--- config.mk ---
export PLATFORM = asap7
export DESIGN_NAME = stack_controller
export DESIGN_NICKNAME = d
export VERILOG_FILES = /design/src/rtl/stack_controller.sv
export SDC_FILE = /design/constraint.sdc
export NUM_CORES = 1
export LEC_CHECK = 0
export BUFFER_PORTS_ARGS = -buffer_cell BUFx2_ASAP7_75t_R
export CORE_MARGIN = 1
export CORE_UTILIZATION = 35
export CORNER = TC
export CTS_CLUSTER_DIAMETER = 30
export DETAILED_ROUTE_END_ITERATION = 10
export PLACE_DENSITY = 0.65
export SYNTH_ARGS = -nofsm -noshare
export SYNTH_HDL_FRONTEND = slang
export SYNTH_SLANG_ARGS = --single-unit
--- constraint.sdc ---
# times in ps, capacitances in fF
create_clock -name clk -period 700 [get_ports clk]
set_input_delay 0 -clock clk [delete_from_list [all_inputs] [get_ports clk]]
set_output_delay 0 -clock clk [all_outputs]
set_load 0.5 [all_outputs]
--- src/rtl/stack_controller.sv ---
// stack_controller: game-sequencing FSM for the stacking game.
// Drives the x_register controls (spawn position, direction, load strobes and
// move enable), evaluates the overlap of a dropped block with the block below
// and keeps width, base position, level and score up to date.
//
// Ports:
//   clk, reset            clock and synchronous active-high reset
//   sync                  VGA frame sync (no influence on this FSM)
//   start                 begins a new game from IDLE, GAME_OVER or WIN
//   drop                  single-cycle drop pulse, honoured only in MOVE
//   curr_x_position       left edge of the moving block from x_register
//   enable                x_register move enable (MOVE only)
//   load_x/load_direction x_register load strobes (SPAWN only)
//   new_direction/new_x_position  spawn direction/position
//   block_width, base_x, level, score  game state
//   game_over, win        end-of-game flags
module stack_controller #(
    parameter int unsigned X_MAX      = 144,
    parameter int unsigned INIT_X     = 52,
    parameter int unsigned INIT_WIDTH = 40,
    parameter int unsigned MAX_LEVEL  = 15,
    parameter int unsigned BONUS      = 8
) (
    input  logic        clk,
    input  logic        reset,
    input  logic        sync,
    input  logic        start,
    input  logic        drop,
    input  logic [7:0]  curr_x_position,
    output logic        enable,
    output logic        load_x,
    output logic        load_direction,
    output logic        new_direction,
    output logic [7:0]  new_x_position,
    output logic [7:0]  block_width,
    output logic [7:0]  base_x,
    output logic [3:0]  level,
    output logic [11:0] score,
    output logic        game_over,
    output logic        win
);

    typedef enum logic [2:0] {
        StIdle, StSpawn, StMove, StSettle, StCompare, StUpdate, StGameOver, StWin
    } state_e;

    state_e      state_q, state_d;
    logic [7:0]  width_q, width_d;
    logic [7:0]  base_q, base_d;
    logic [3:0]  level_q, level_d;
    logic [11:0] score_q, score_d;
    logic [8:0]  ov_q, ov_d;
    logic [7:0]  l_q, l_d;

    // Overlap arithmetic; 9 bits holds cx + width without wrap.
    logic [7:0]  left_c;
    logic [8:0]  cx_right_c, base_right_c, right_c, ov_c;
    logic [12:0] score_sum;
    logic [3:0]  level_inc;

    // sync is part of the shared x_register interface but does not steer this FSM.
    logic unused_sync;
    assign unused_sync = sync;

    always_ff @(posedge clk) begin
        if (reset) begin
            state_q <= StIdle;
            width_q <= 8'(INIT_WIDTH);
            base_q  <= 8'(INIT_X);
            level_q <= 4'd0;
            score_q <= 12'd0;
            ov_q    <= 9'd0;
            l_q     <= 8'd0;
        end else begin
            state_q <= state_d;
            width_q <= width_d;
            base_q  <= base_d;
            level_q <= level_d;
            score_q <= score_d;
            ov_q    <= ov_d;
            l_q     <= l_d;
        end
    end

    always_comb begin
        left_c       = (curr_x_position > base_q) ? curr_x_position : base_q;
        cx_right_c   = {1'b0, curr_x_position} + {1'b0, width_q};
        base_right_c = {1'b0, base_q} + {1'b0, width_q};
        right_c      = (cx_right_c < base_right_c) ? cx_right_c : base_right_c;
        ov_c         = (right_c > {1'b0, left_c}) ? (right_c - {1'b0, left_c}) : 9'd0;
        // Perfect placement earns the bonus on top of the overlap.
        score_sum    = {1'b0, score_q} + {4'd0, ov_q}
                     + ((ov_q == {1'b0, width_q}) ? 13'(BONUS) : 13'd0);
        level_inc    = level_q + 4'd1;
    end

    always_comb begin
        state_d        = state_q;
        width_d        = width_q;
        base_d         = base_q;
        level_d        = level_q;
        score_d        = score_q;
        ov_d           = ov_q;
        l_d            = l_q;
        enable         = 1'b0;
        load_x         = 1'b0;
        load_direction = 1'b0;
        new_direction  = 1'b0;
        new_x_position = 8'd0;
        game_over      = 1'b0;
        win            = 1'b0;

        case (state_q)
            StIdle, StGameOver, StWin: begin
                game_over = (state_q == StGameOver);
                win       = (state_q == StWin);
                if (start) begin
                    width_d = 8'(INIT_WIDTH);
                    base_d  = 8'(INIT_X);
                    level_d = 4'd0;
                    score_d = 12'd0;
                    state_d = StSpawn;
                end
            end
            StSpawn: begin
                // Even levels enter from the left moving right, odd from the right.
                load_x         = 1'b1;
                load_direction = 1'b1;
                new_x_position = level_q[0] ? 8'(X_MAX) : 8'd0;
                new_direction  = ~level_q[0];
                state_d        = StMove;
            end
            StMove: begin
                enable = 1'b1;
                if (drop) begin
                    state_d = StSettle;
                end
            end
            // One edge with enable low so curr_x_position is frozen before sampling.
            StSettle: state_d = StCompare;
            StCompare: begin
                ov_d    = ov_c;
                l_d     = left_c;
                state_d = StUpdate;
            end
            StUpdate: begin
                if (ov_q == 9'd0) begin
                    state_d = StGameOver;
                end else begin
                    width_d = ov_q[7:0];
                    base_d  = l_q;
                    score_d = score_sum[12] ? 12'hfff : score_sum[11:0];
                    level_d = level_inc;
                    state_d = (level_inc == 4'(MAX_LEVEL)) ? StWin : StSpawn;
                end
            end
            default: state_d = StIdle;
        endcase
    end

    assign block_width = width_q;
    assign base_x      = base_q;
    assign level       = level_q;
    assign score       = score_q;

endmodule

Word-level counts from Yosys, hierarchy flattened. Cells that the tools add are included.

Register bits after elaboration: 52. Output and inout bits: 46. Word-level logic and storage cells: 64. Bits of input ports: 13.

$lt $le $gt $ge: 3. Reduce and logical (&&, ||, !) cells: 6. Add/sub/neg operators: 6. Bitwise operators: 1. Equal/unequal tests: 12. Mux-type cells: 29.

Operator list (count): two-way mux 8 bit (7); two-way mux 12 bit (3); case mux 8 bit (2 select lines) (2); case mux 12 bit (2 select lines) (1); adder 8 x 8 -> 9 bit (2); two-way mux 9 bit (2); case mux 3 bit (6 select lines) (1); adder 12 x 9 -> 13 bit (1); adder 13 x 4 -> 13 bit (1); equality test 3 bit, second input constant (4); two-way mux 3 bit (4); two-way mux 4 bit (3); equality test 9 x 8 -> 1 bit (1); > comparator 9 x 8 -> 1 bit (1); logical NOT 9 bit (1); < comparator 9 bit (1); subtractor 9 x 8 -> 9 bit (1); > comparator 8 bit (1); case mux 4 bit (2 select lines) (1); equality test 3 x 2 -> 1 bit, second input constant (2); != test 2 bit, second input constant (3); two-way mux 1 bit (5); adder 4 x 1 -> 4 bit, second input constant (1); equality test 4 bit, second input constant (1); other kinds (7) (7).

Longest topological paths before layout. Gate-level depths: netlist of run 1.

Depth in word-level cells: 6. Mapped depth: 19. Mapped depth without buffers: 18.

Worst setup path before layout of run 1. No wires, ideal clock.

Path kind: reg-to-reg. Start point: register width_q[6], in the netlist block_width[6]. End point: register score_q[9], in the netlist score[9]. Arrival time: 593.5 ps. Setup slack: 89.3 ps. Cell stages (with the launch flop): 19. Setup time: 17.2 ps. Required time: 682.8 ps. Buffers on the path: 1. Path through: DFFHQNx1 -> BUFx2 -> XNOR2x2 -> AND4x1 -> AND2x2 -> FAx1 -> FAx1 -> INVx1 -> FAx1 -> INVx1 -> OA21x2 -> OA21x2 -> OR3x1 -> OA21x2 -> OR5x1 -> NAND2x1 -> AO21x1 -> AO22x1 -> AND2x2.

Longest elaborated chain between the ends: 6.

Ends and longest elaborated chain: start: declaration (RTL line 48) `logic [7:0] width_q, width_d;`; start signal: assignment (RTL line 68) `width_q <= 8'(INIT_WIDTH);`; start signal: assignment (RTL line 76) `width_q <= width_d;`; equality test 9 x 8 -> 1 bit (RTL line 93) `+ ((ov_q == {1'b0, width_q}) ? 13'(BONUS) : 13'd0);`; two-way mux 4 bit (RTL line 93); adder 13 x 4 -> 13 bit (RTL line 93); two-way mux 12 bit (RTL line 152) `score_d = score_sum[12] ? 12'hfff : score_sum[11:0];`; two-way mux 12 bit (RTL line 147) `if (ov_q == 9'd0) begin`; case mux 12 bit (2 select lines) (RTL line 113) `case (state_q)`; end signal: assignment (RTL line 79) `score_q <= score_d;`; end: declaration (RTL line 51) `logic [11:0] score_q, score_d;`.

No other way between the ends. The select of a mux whose other input is x is not followed. A chain may end at the register's enable or synchronous reset.

Final worst setup path of run 1.
Start point: register width_q[3], in the netlist block_width[3]. End point: register score_q[9], in the netlist score[9].

Same word-level chain as after synthesis.

==> results of run 1 <==
-- critical path, delay by kind of cell (launching register included) --
family | cells | cell delay, ps
fa+ha+maj | 3 | 164
simple gates | 6 | 160
compound gates | 5 | 120
buf+inv | 2 | 54
flops | 1 | 84
xor+xnor | 1 | 46
-- kinds of logic after synthesis --
| kind of cell | Yosys count | synth area share |
|---|---|---|
| buf+inv | 118 | 0.09566 |
| compound gates | 156 | 0.2567 |
| fa+ha+maj | 25 | 0.05707 |
| flops | 51 | 0.2117 |
| other cells | 1 | 0.0006225 |
| simple gates | 196 | 0.2544 |
| xor+xnor | 54 | 0.1239 |
-- state kept, by name (all words and copies together) (netlist names) --
register     cells
ov_q             8
base_x           8
state_q          3
level            4
l_q              8
score           12
block_width      8
-- routing by layer --
metal	up-vias	share of wire	track usage
M1	2044	-	-
M2	2920	0.38	0.1498
M3	286	0.53	0.1505
M4	44	0.071	0.01404
M5	0	0.020	0.009153
M6	0	0	0
M7	-	0	0
-- synth_stat cells (all sizes together) --
| cell type | n |
|---|---|
| AND5 | 1 |
| AO221 | 3 |
| NOR3 | 3 |
| XNOR2 | 43 |
| OA22 | 1 |
| OA31 | 2 |
| BUF | 46 |
| FA | 10 |
| AOI211 | 7 |
| OA221 | 1 |
| OR4 | 8 |
| OA21 | 39 |
| INV | 72 |
| OA33 | 2 |
| OA222 | 2 |
| AO22 | 8 |
| DFFHQN | 51 |
| OR2 | 10 |
| AOI221 | 2 |
| MAJ | 15 |
| AOI22 | 1 |
| AND2 | 42 |
| AOI21 | 7 |
| NAND2 | 35 |
| AO32 | 1 |
| AO21 | 38 |
| AND3 | 22 |
| OR5 | 4 |
| OAI22 | 2 |
| NAND3 | 3 |
| OR3 | 31 |
| OAI21 | 14 |
| XOR2 | 11 |
| NOR2 | 35 |
| AO211 | 1 |
| AND4 | 2 |
| TIELO | 1 |
| OA211 | 25 |
-- cell type report --
cell class	count	area, um^2	area share
Clock inverter	1	0.1021	0.001356
Sequential cell	51	14.87	0.1976
Timing Repair Buffer	61	4.534	0.06024
Clock buffer	7	0.6998	0.009297
Inverter	72	3.149	0.04184
Multi-Input combinational cell	431	48.62	0.6459
Tie cell	6	0.2624	0.003486
Tap cell	104	3.033	0.04029
-- final timing paths --
path              slack [ps]         to
setup / recovery          58   score[9]
hold / removal           0.6  base_x[1]
setup reg to reg          58   score[9]
hold reg to reg           53  score[11]
-- power groups by stage --
stage	registers (mW)	clock network (mW)	logic [mW]
2_1_floorplan	0.104	0	0.0927
3_3_place_gp	0.109	0	0.0966
3_5_place_dp	0.110	0	0.0978
4_1_cts	0.106	0.0464	0.0984
5_1_grt	0.106	0.0493	0.103
6_report	0.106	0.0463	0.0985
-- timing repair --
action | CTS | global route
hold endpoints to repair | 14 | 0
hold buffers | 4 | 0
endpoints found under the setup margin | 0 | 0
resized for setup | 0 | 0
==> flow_summary.json, run 1 <==
{
  "ant_nets": 0,
  "viasPerCell": 7.222,
  "fmax_mhz": 1559,
  "swShare": 0.3509,
  "stdcell_count": 733,
  "yosysSeqAreaShare": 0.2117,
  "fin_setup_tns_ps": 0,
  "grt_max_degree": 30,
  "p_per_area_nw_per_um2": 3326,
  "route.m4.wl_um": 106,
  "pin_count": 59,
  "ys_types": 40,
  "die_area_um2": 261.4,
  "worstHoldStart": "reset",
  "n_fill_cell": 990,
  "place.gp.congestion": 0.5657,
  "placement.cell_area_um2": 74.18,
  "wl_mm": 1.487,
  "max_cap_viol_count": 0,
  "clkPwrFrac": 0.185,
  "cts.clk_slew.worst_paths_ps": 29,
  "p_comb_frac": 0.393,
  "drive_gt1_frac": 0.4134,
  "firstDrtPassIters": 4,
  "dpl.cell_count": 721,
  "start_util": 0.3551,
  "clk_latency_ps": 60,
  "synth_seq_cells": 51,
  "final_common_cell": "INVx1",
  "cts_htree_levels": 2,
  "power.internal_mw": 0.1624,
  "antenna_cells": 0,
  "gr-total-overflow": 0,
  "r2r-start": "block_width[3]",
  "crit_chain": "XNOR2x2 -> AND4x1 -> AND2x2 -> FAx1 -> FAx1 -> INVx1 -> FAx1 -> INVx1 -> OA21x2 -> OA21x2 -> OR3x1 -> OA21x2 -> OR5x1 -> NAND2x1 -> AO21x1 -> AO22x1 -> AND2x2",
  "worst_pin_slew_ps": 192.1,
  "die_x_um": 16.17,
  "drcViolationCount": 0,
  "yosys_warnings": 1,
  "cp-end-kind": "register",
  "synth_top_area_cell": "DFFHQNx1",
  "syn_inst": 601,
  "grt_first_pass_wirelength_mm": 2.352,
  "post-cts-setup-buffers": 0,
  "leakage_nw": 71.58,
  "final_cell_mix": "INVx1, BUFx2, DFFHQNx1, AND2x2, XNOR2x2",
  "timing.hold.ws_ps": 0.5909,
  "wl_m3_um": 789,
  "cts_sinks": 51,
  "grt_setup_unrepaired": "no",
  "crit_path_start": "block_width[3]",
  "synth_area_um2": 70.26,
  "synth.avg_cell_area_um2": 0.1169,
  "ff2ff_path_depth": 17,
  "post-place-ws_ps": 58.84,
  "grt_usage": 0.06747,
  "first_global_vias": 4950,
  "slowest_stage": "FAx1",
  "m2_length_um": 560,
  "synth.area.top_cells": "DFFHQNx1, XNOR2x2, OA21x2",
  "rows": 52,
  "p_seq_frac": 0.422,
  "worstSetupPathType": "reg2reg",
  "slew_headroom": 0.3997,
  "dp_hpwl_mm": 1.164,
  "wl_per_cell_um": 2.029,
  "drt_iter0_markers": 97,
  "finClkSkew_ps": 4.727,
  "cp.arrival_ps": 690,
  "dr_total_vias": 5294,
  "crit_fanout": 9,
  "min_period_over_period": 0.9165,
  "worstPathRequired_ps": 748,
  "max_stage_delay_ps": 96,
  "syn_to_final_growth_pct": 7.138,
  "root_buffer": "BUFx4",
  "hold_viol_final": 0,
  "final_cell_area_um2": 75.28,
  "io_buffers": 51,
  "power_mw": 0.2503,
  "status": "complete, no violations",
  "final_nets": 651,
  "core-area_um2": 197.9,
  "die_h_um": 16.17,
  "fin_ws_ps": 58.44,
  "hold-path-cell-count": 3,
  "worstSetupStartpointType": "register",
  "numCtsBuffers": 5,
  "final-max-slew-violation-count": 0,
  "final_core_util": 0.3804,
  "setup_viol_count_final": 0,
  "clk_path_buf_depth": 2,
  "hp-class": "in2reg",
  "cts_tree": "built",
  "fin_crit_ps": 641.6,
  "switchingPower_mw": 0.08784,
  "synth_top_area_share": 0.2117,
  "vdd_drop_max_v": 0.001149
}
No activity file was read; power rests on OpenSTA's default activity.
==> run 2: changes to the inputs <==
Settings changed: CORE_ASPECT_RATIO from default to 1.75.
==> flow_summary.json, run 2 (synthesis gave the netlist of run 1 again) <==
{
  "status": "complete, no violations",
  "multi_input_area_um2": 48.62,
  "vdd_drop_max_v": 0.001727,
  "dr_total_vias": 5165,
  "grt_max_degree": 30,
  "wl_mm": 1.522,
  "hold_path_end": "l_q[0]",
  "switchingPower_mw": 0.09133,
  "seqCellArea_um2": 14.87,
  "root_buffer": "BUFx4",
  "swShare": 0.3446,
  "ant_nets": 0,
  "p_seq_frac": 0.397,
  "syn_to_final_growth_pct": 9.898,
  "grt_setup_unrepaired": "no",
  "cp.arrival_ps": 679,
  "viasPerCell": 6.690,
  "grt_util_m2": 0.1156,
  "use_m3": 0.1844,
  "numCtsBuffers": 5,
  "rows": 69,
  "clk_path_buf_depth": 2,
  "use_m4": 0.007789,
  "core-area_um2": 198.2,
  "drive_gt1_frac": 0.4180,
  "busiest_layer": "M3",
  "clk_latency_ps": 61,
  "die_x_um": 12.71,
  "first_global_vias": 5021,
  "worst_pin_slew_ps": 196.8,
  "cts_hold_buf": 6,
  "die_area_um2": 263.6,
  "dp_hpwl_mm": 1.237,
  "p_per_area_nw_per_um2": 3432,
  "n_fill_cell": 1012,
  "cts-resized-gates": 0,
  "slew_headroom": 0.3849,
  "place.gp.congestion": 0.5458,
  "crit_path_start": "block_width[0]",
  "worstHoldStart": "curr_x_position[0]",
  "leakage_nw": 72.92,
  "fin_crit_ps": 629.7,
  "cts_htree_levels": 2,
  "final_cell_mix": "INVx1, BUFx2, DFFHQNx1, AND2x2, XNOR2x2",
  "fin_setup_tns_ps": 0,
  "start_util": 0.3545,
  "wl_per_cell_um": 1.972,
  "hold-path-cell-count": 5,
  "final_nets": 656,
  "reg2reg_slack_ps": 70,
  "largest_register_ffs": 12,
  "drt_iter0_markers": 107,
  "min_period_over_period": 0.8996,
  "max_cap_viol_count": 0,
  "drcViolationCount": 0,
  "fmax_mhz": 1588,
  "final-max-slew-violation-count": 0,
  "pin_count": 59,
  "cts_sinks": 51,
  "setup_viol_count_final": 0,
  "finClkSkew_ps": 4.218,
  "cp-end-kind": "register",
  "grt_first_pass_wirelength_mm": 2.398,
  "worstSetupPathType": "reg2reg",
  "cts_tree": "built",
  "firstDrtPassIters": 3,
  "hp-class": "in2reg",
  "die_h_um": 20.74,
  "grt_usage": 0.06915,
  "timing.hold.ws_ps": 2.051,
  "r2r-start": "block_width[0]",
  "hold_viol_final": 0,
  "io_buffers": 51,
  "p_comb_frac": 0.373,
  "final_common_cell": "INVx1",
  "crit_fanout": 6,
  "reg2reg_to": "score[9]",
  "cts.clk_slew.worst_paths_ps": 32,
  "power.internal_mw": 0.1736,
  "worstPathRequired_ps": 749,
  "clkPwrFrac": 0.230,
  "gr-total-overflow": 0,
  "worstSetupStartpointType": "register",
  "antenna_cells": 0,
  "ff2ff_path_depth": 18,
  "post-cts-setup-buffers": 0
}
## run 2: cell types whose count changed in the layout (fill, tap and decap cells not counted), sizes merged
cell,previous run,this run
CKINVDC,0,1
BUF,68,72
## run 2: metal layers
| metal | vias to the layer above | wire [um] | share of wire |
|---|---|---|---|
| M4 | 49 | 57 | 0.037 |
| M3 | 186 | 958 | 0.63 |
| M7 | - | 0 | 0 |
| M5 | 0 | 39 | 0.026 |
| M1 | 2055 | - | - |
| M6 | 0 | 0 | 0 |
| M2 | 2875 | 467 | 0.31 |
## run 2: worst max-delay path, cell delays in order, from the launching register on
cell and delay, ps:
DFFHQNx1 79, XNOR2x2 46, AND4x1 18, AND2x2 20
FAx1 95, FAx1 41, INVx1 27, FAx1 27
INVx1 27, OA21x2 31, OA21x2 24, OR3x1 29
OA21x2 21, OR3x1 30, AO21x1 24, NAND2x1 16
AO21x1 21, AO22x1 22, AND2x2 20
## run 2: layout make-up
class                   instances  share of cell area
tie cells                       6            0.003399
clock buffers                   6             0.01227
repair buffers                 66             0.06401
multi-input cells             431              0.6297
flip-flops and latches         51              0.1926
clock inverters                 2            0.005098
well taps                     138             0.05211
inverters                      72             0.04079
## run 2: power by group through the flow
| stage | Combinational (mW) | Sequential (mW) | Clock (mW) |
|---|---|---|---|
| detailed placement | 0.0987 | 0.109 | 0 |
| floorplan | 0.0927 | 0.104 | 0 |
| global route | 0.104 | 0.106 | 0.0634 |
| finish | 0.0989 | 0.105 | 0.0609 |
| global placement | 0.0975 | 0.109 | 0 |
| CTS | 0.0994 | 0.105 | 0.0605 |
## run 2: worst max-delay path by stage
stage                    end  slack [ps]  depth (start not counted)
CTS                 score[9]          69                         17
finish              score[9]          70                         18
global placement    score[9]          76                         17
detailed placement  score[9]          71                         17
floorplan           score[9]          89                         18
global route        score[9]          46                         18
## run 2: through the flow
| step | setup WS [ps] | power (mW) | util | cell area, um^2 | std cells |
|---|---|---|---|---|---|
| CTS | 69.38 | 0.2651 | 0.3896 | 77.22 | 772 |
| finish | 70.27 | 0.2650 | 0.3896 | 77.22 | 772 |
| floorplan | 89.31 | 0.1966 | - | 70.48 | 606 |
| detailed placement | 70.93 | 0.2078 | 0.3806 | 75.44 | 758 |
| global route | 46.24 | 0.2729 | 0.3896 | 77.22 | 772 |
| global placement | 76.42 | 0.2064 | 0.3806 | 75.44 | 758 |
==> run 3: changes to the inputs <==
Settings changed: ABC_CLOCK_PERIOD_IN_PS from default to 700, CORE_ASPECT_RATIO 1.75 to 1.1, CORE_UTILIZATION 35 to 40, PLACE_DENSITY 0.65 to 0.71.
==> flow_summary.json, run 3 (synthesis gave the netlist of run 1 again) <==
{
  "status": "complete, no violations",
  "vdd_drop_max_v": 0.001322,
  "n_fill_cell": 860,
  "rows": 51,
  "numCtsBuffers": 5,
  "grt_first_pass_wirelength_mm": 2.282,
  "cp.arrival_ps": 684,
  "max_stage_delay_ps": 93,
  "hp-class": "in2reg",
  "grt_usage": 0.07395,
  "wl_m3_um": 723,
  "grt_max_degree": 28,
  "reg2reg_to": "score[9]",
  "final_core_util": 0.4378,
  "die_h_um": 15.90,
  "dr_total_vias": 5199,
  "hold_path_end": "l_q[0]",
  "final_common_cell": "INVx1",
  "critPathBufInv": 2,
  "fin_ws_ps": 65.39,
  "place.gp.congestion": 0.5737,
  "placement.cell_area_um2": 74.21,
  "cp-end-kind": "register",
  "first_global_vias": 4904,
  "ff2ff_path_depth": 18,
  "slowest_stage": "FAx1",
  "clk_path_buf_depth": 2,
  "drcViolationCount": 0,
  "reg2reg_slack_ps": 65,
  "clk_latency_ps": 62,
  "crit_family": "adder cells",
  "worstSetupPathType": "reg2reg",
  "route.m4.wl_um": 100,
  "ant_nets": 0,
  "cts-resized-gates": 0,
  "fmax_mhz": 1576,
  "grt_setup_unrepaired": "no",
  "worstPathRequired_ps": 749,
  "fin_crit_ps": 634.6,
  "cts.clk_slew.worst_paths_ps": 34,
  "wl_mm": 1.403,
  "crit_fanout": 8,
  "start_util": 0.4055,
  "multi_input_area_um2": 48.62,
  "final_cell_area_um2": 75.85,
  "final_nets": 654,
  "max_cap_viol_count": 0,
  "drive_gt1_frac": 0.4161,
  "io_buffers": 51,
  "core-area_um2": 173.3,
  "crit_chain": "XNOR2x2 -> AND4x1 -> AND2x2 -> FAx1 -> FAx1 -> INVx1 -> FAx1 -> INVx1 -> OA21x2 -> OA21x2 -> OR3x1 -> OA21x2 -> OR3x1 -> AO21x1 -> NAND2x1 -> AO21x1 -> AO22x1 -> AND2x2",
  "slew_headroom": 0.4166,
  "final-max-slew-violation-count": 0,
  "worstSetupStartpointType": "register",
  "hold_viol_final": 0,
  "cts_sinks": 51,
  "pin_count": 59,
  "cts_tree": "built",
  "post-place-ws_ps": 63.19,
  "hold-path-cell-count": 5,
  "post-cts-setup-buffers": 0,
  "r2r-start": "ov_q[4]",
  "min_period_over_period": 0.9066,
  "worst_pin_slew_ps": 186.7,
  "root_buffer": "BUFx4",
  "dp_hpwl_mm": 1.117,
  "seqCellArea_um2": 14.87,
  "leakage_nw": 72.63,
  "gr-total-overflow": 0,
  "fin_setup_tns_ps": 0,
  "m2_length_um": 554,
  "viasPerCell": 7.083,
  "firstDrtPassIters": 6,
  "cts_htree_levels": 2,
  "drt_iter0_markers": 147,
  "syn_to_final_growth_pct": 7.948,
  "final_cell_mix": "INVx1, BUFx2, DFFHQNx1, AND2x2, XNOR2x2",
  "power_mw": 0.2643,
  "worstHoldStart": "curr_x_position[0]",
  "setup_viol_count_final": 0,
  "antenna_cells": 0,
  "p_per_area_nw_per_um2": 3485,
  "wl_per_cell_um": 1.911,
  "largest_register_ffs": 12,
  "die_x_um": 14.64,
  "die_area_um2": 232.7,
  "finClkSkew_ps": 5.603
}
==> run 3: worst max-delay path by stage <==
stage | startpoint | end | slack (ps) | cells past startpoint
floorplan | block_width[6] | score[9] | 89 | 18
global placement | ov_q[4] | score[9] | 73 | 17
detailed placement | ov_q[4] | score[9] | 63 | 17
CTS | ov_q[4] | score[9] | 63 | 17
global route | ov_q[4] | score[9] | 37 | 18
finish | ov_q[4] | score[9] | 65 | 18
==> run 3: timing repair <==
action,in CTS,in global routing
hold buffers,6,0
hold endpoints to repair,15,0
setup endpoints to repair,0,0
==> run 3: metrics by stage <==
step	hold WS, ps	instances
detailed placement	50.70	720
CTS	2.713	734
global route	3.496	734
global placement	50.35	720
finish	1.477	734
floorplan	22.64	606
==> run 3: where the power goes <==
group / switching, mW / internal [mW]
Clock: 0.0318 / 0.0295
Combinational: 0.0491 / 0.0484
Sequential: 0.00927 / 0.0961
==> run 3: per-layer routing <==
layer	track usage	share of wire	up-vias
M1	-	-	2051
M2	0.1661	0.39	2882
M3	0.1614	0.52	231
M4	0.01495	0.071	35
M5	0.01254	0.019	0
M6	0	0	0
M7	0	0	-
==> run 3: tightest hold or removal path, delay by kind of cell <==
family / cells / cell delay (ps)
compound gates: 3 / 48
buf+inv: 2 / 33
==> run 3: area by class of cell <==
cell class,count,area share
Clock buffer,6,0.01250
Clock inverter,2,0.003268
Inverter,72,0.04152
Multi-Input combinational cell,431,0.6411
Sequential cell,51,0.1961
Tap cell,102,0.03922
Tie cell,6,0.003460
Timing Repair Buffer,64,0.06286
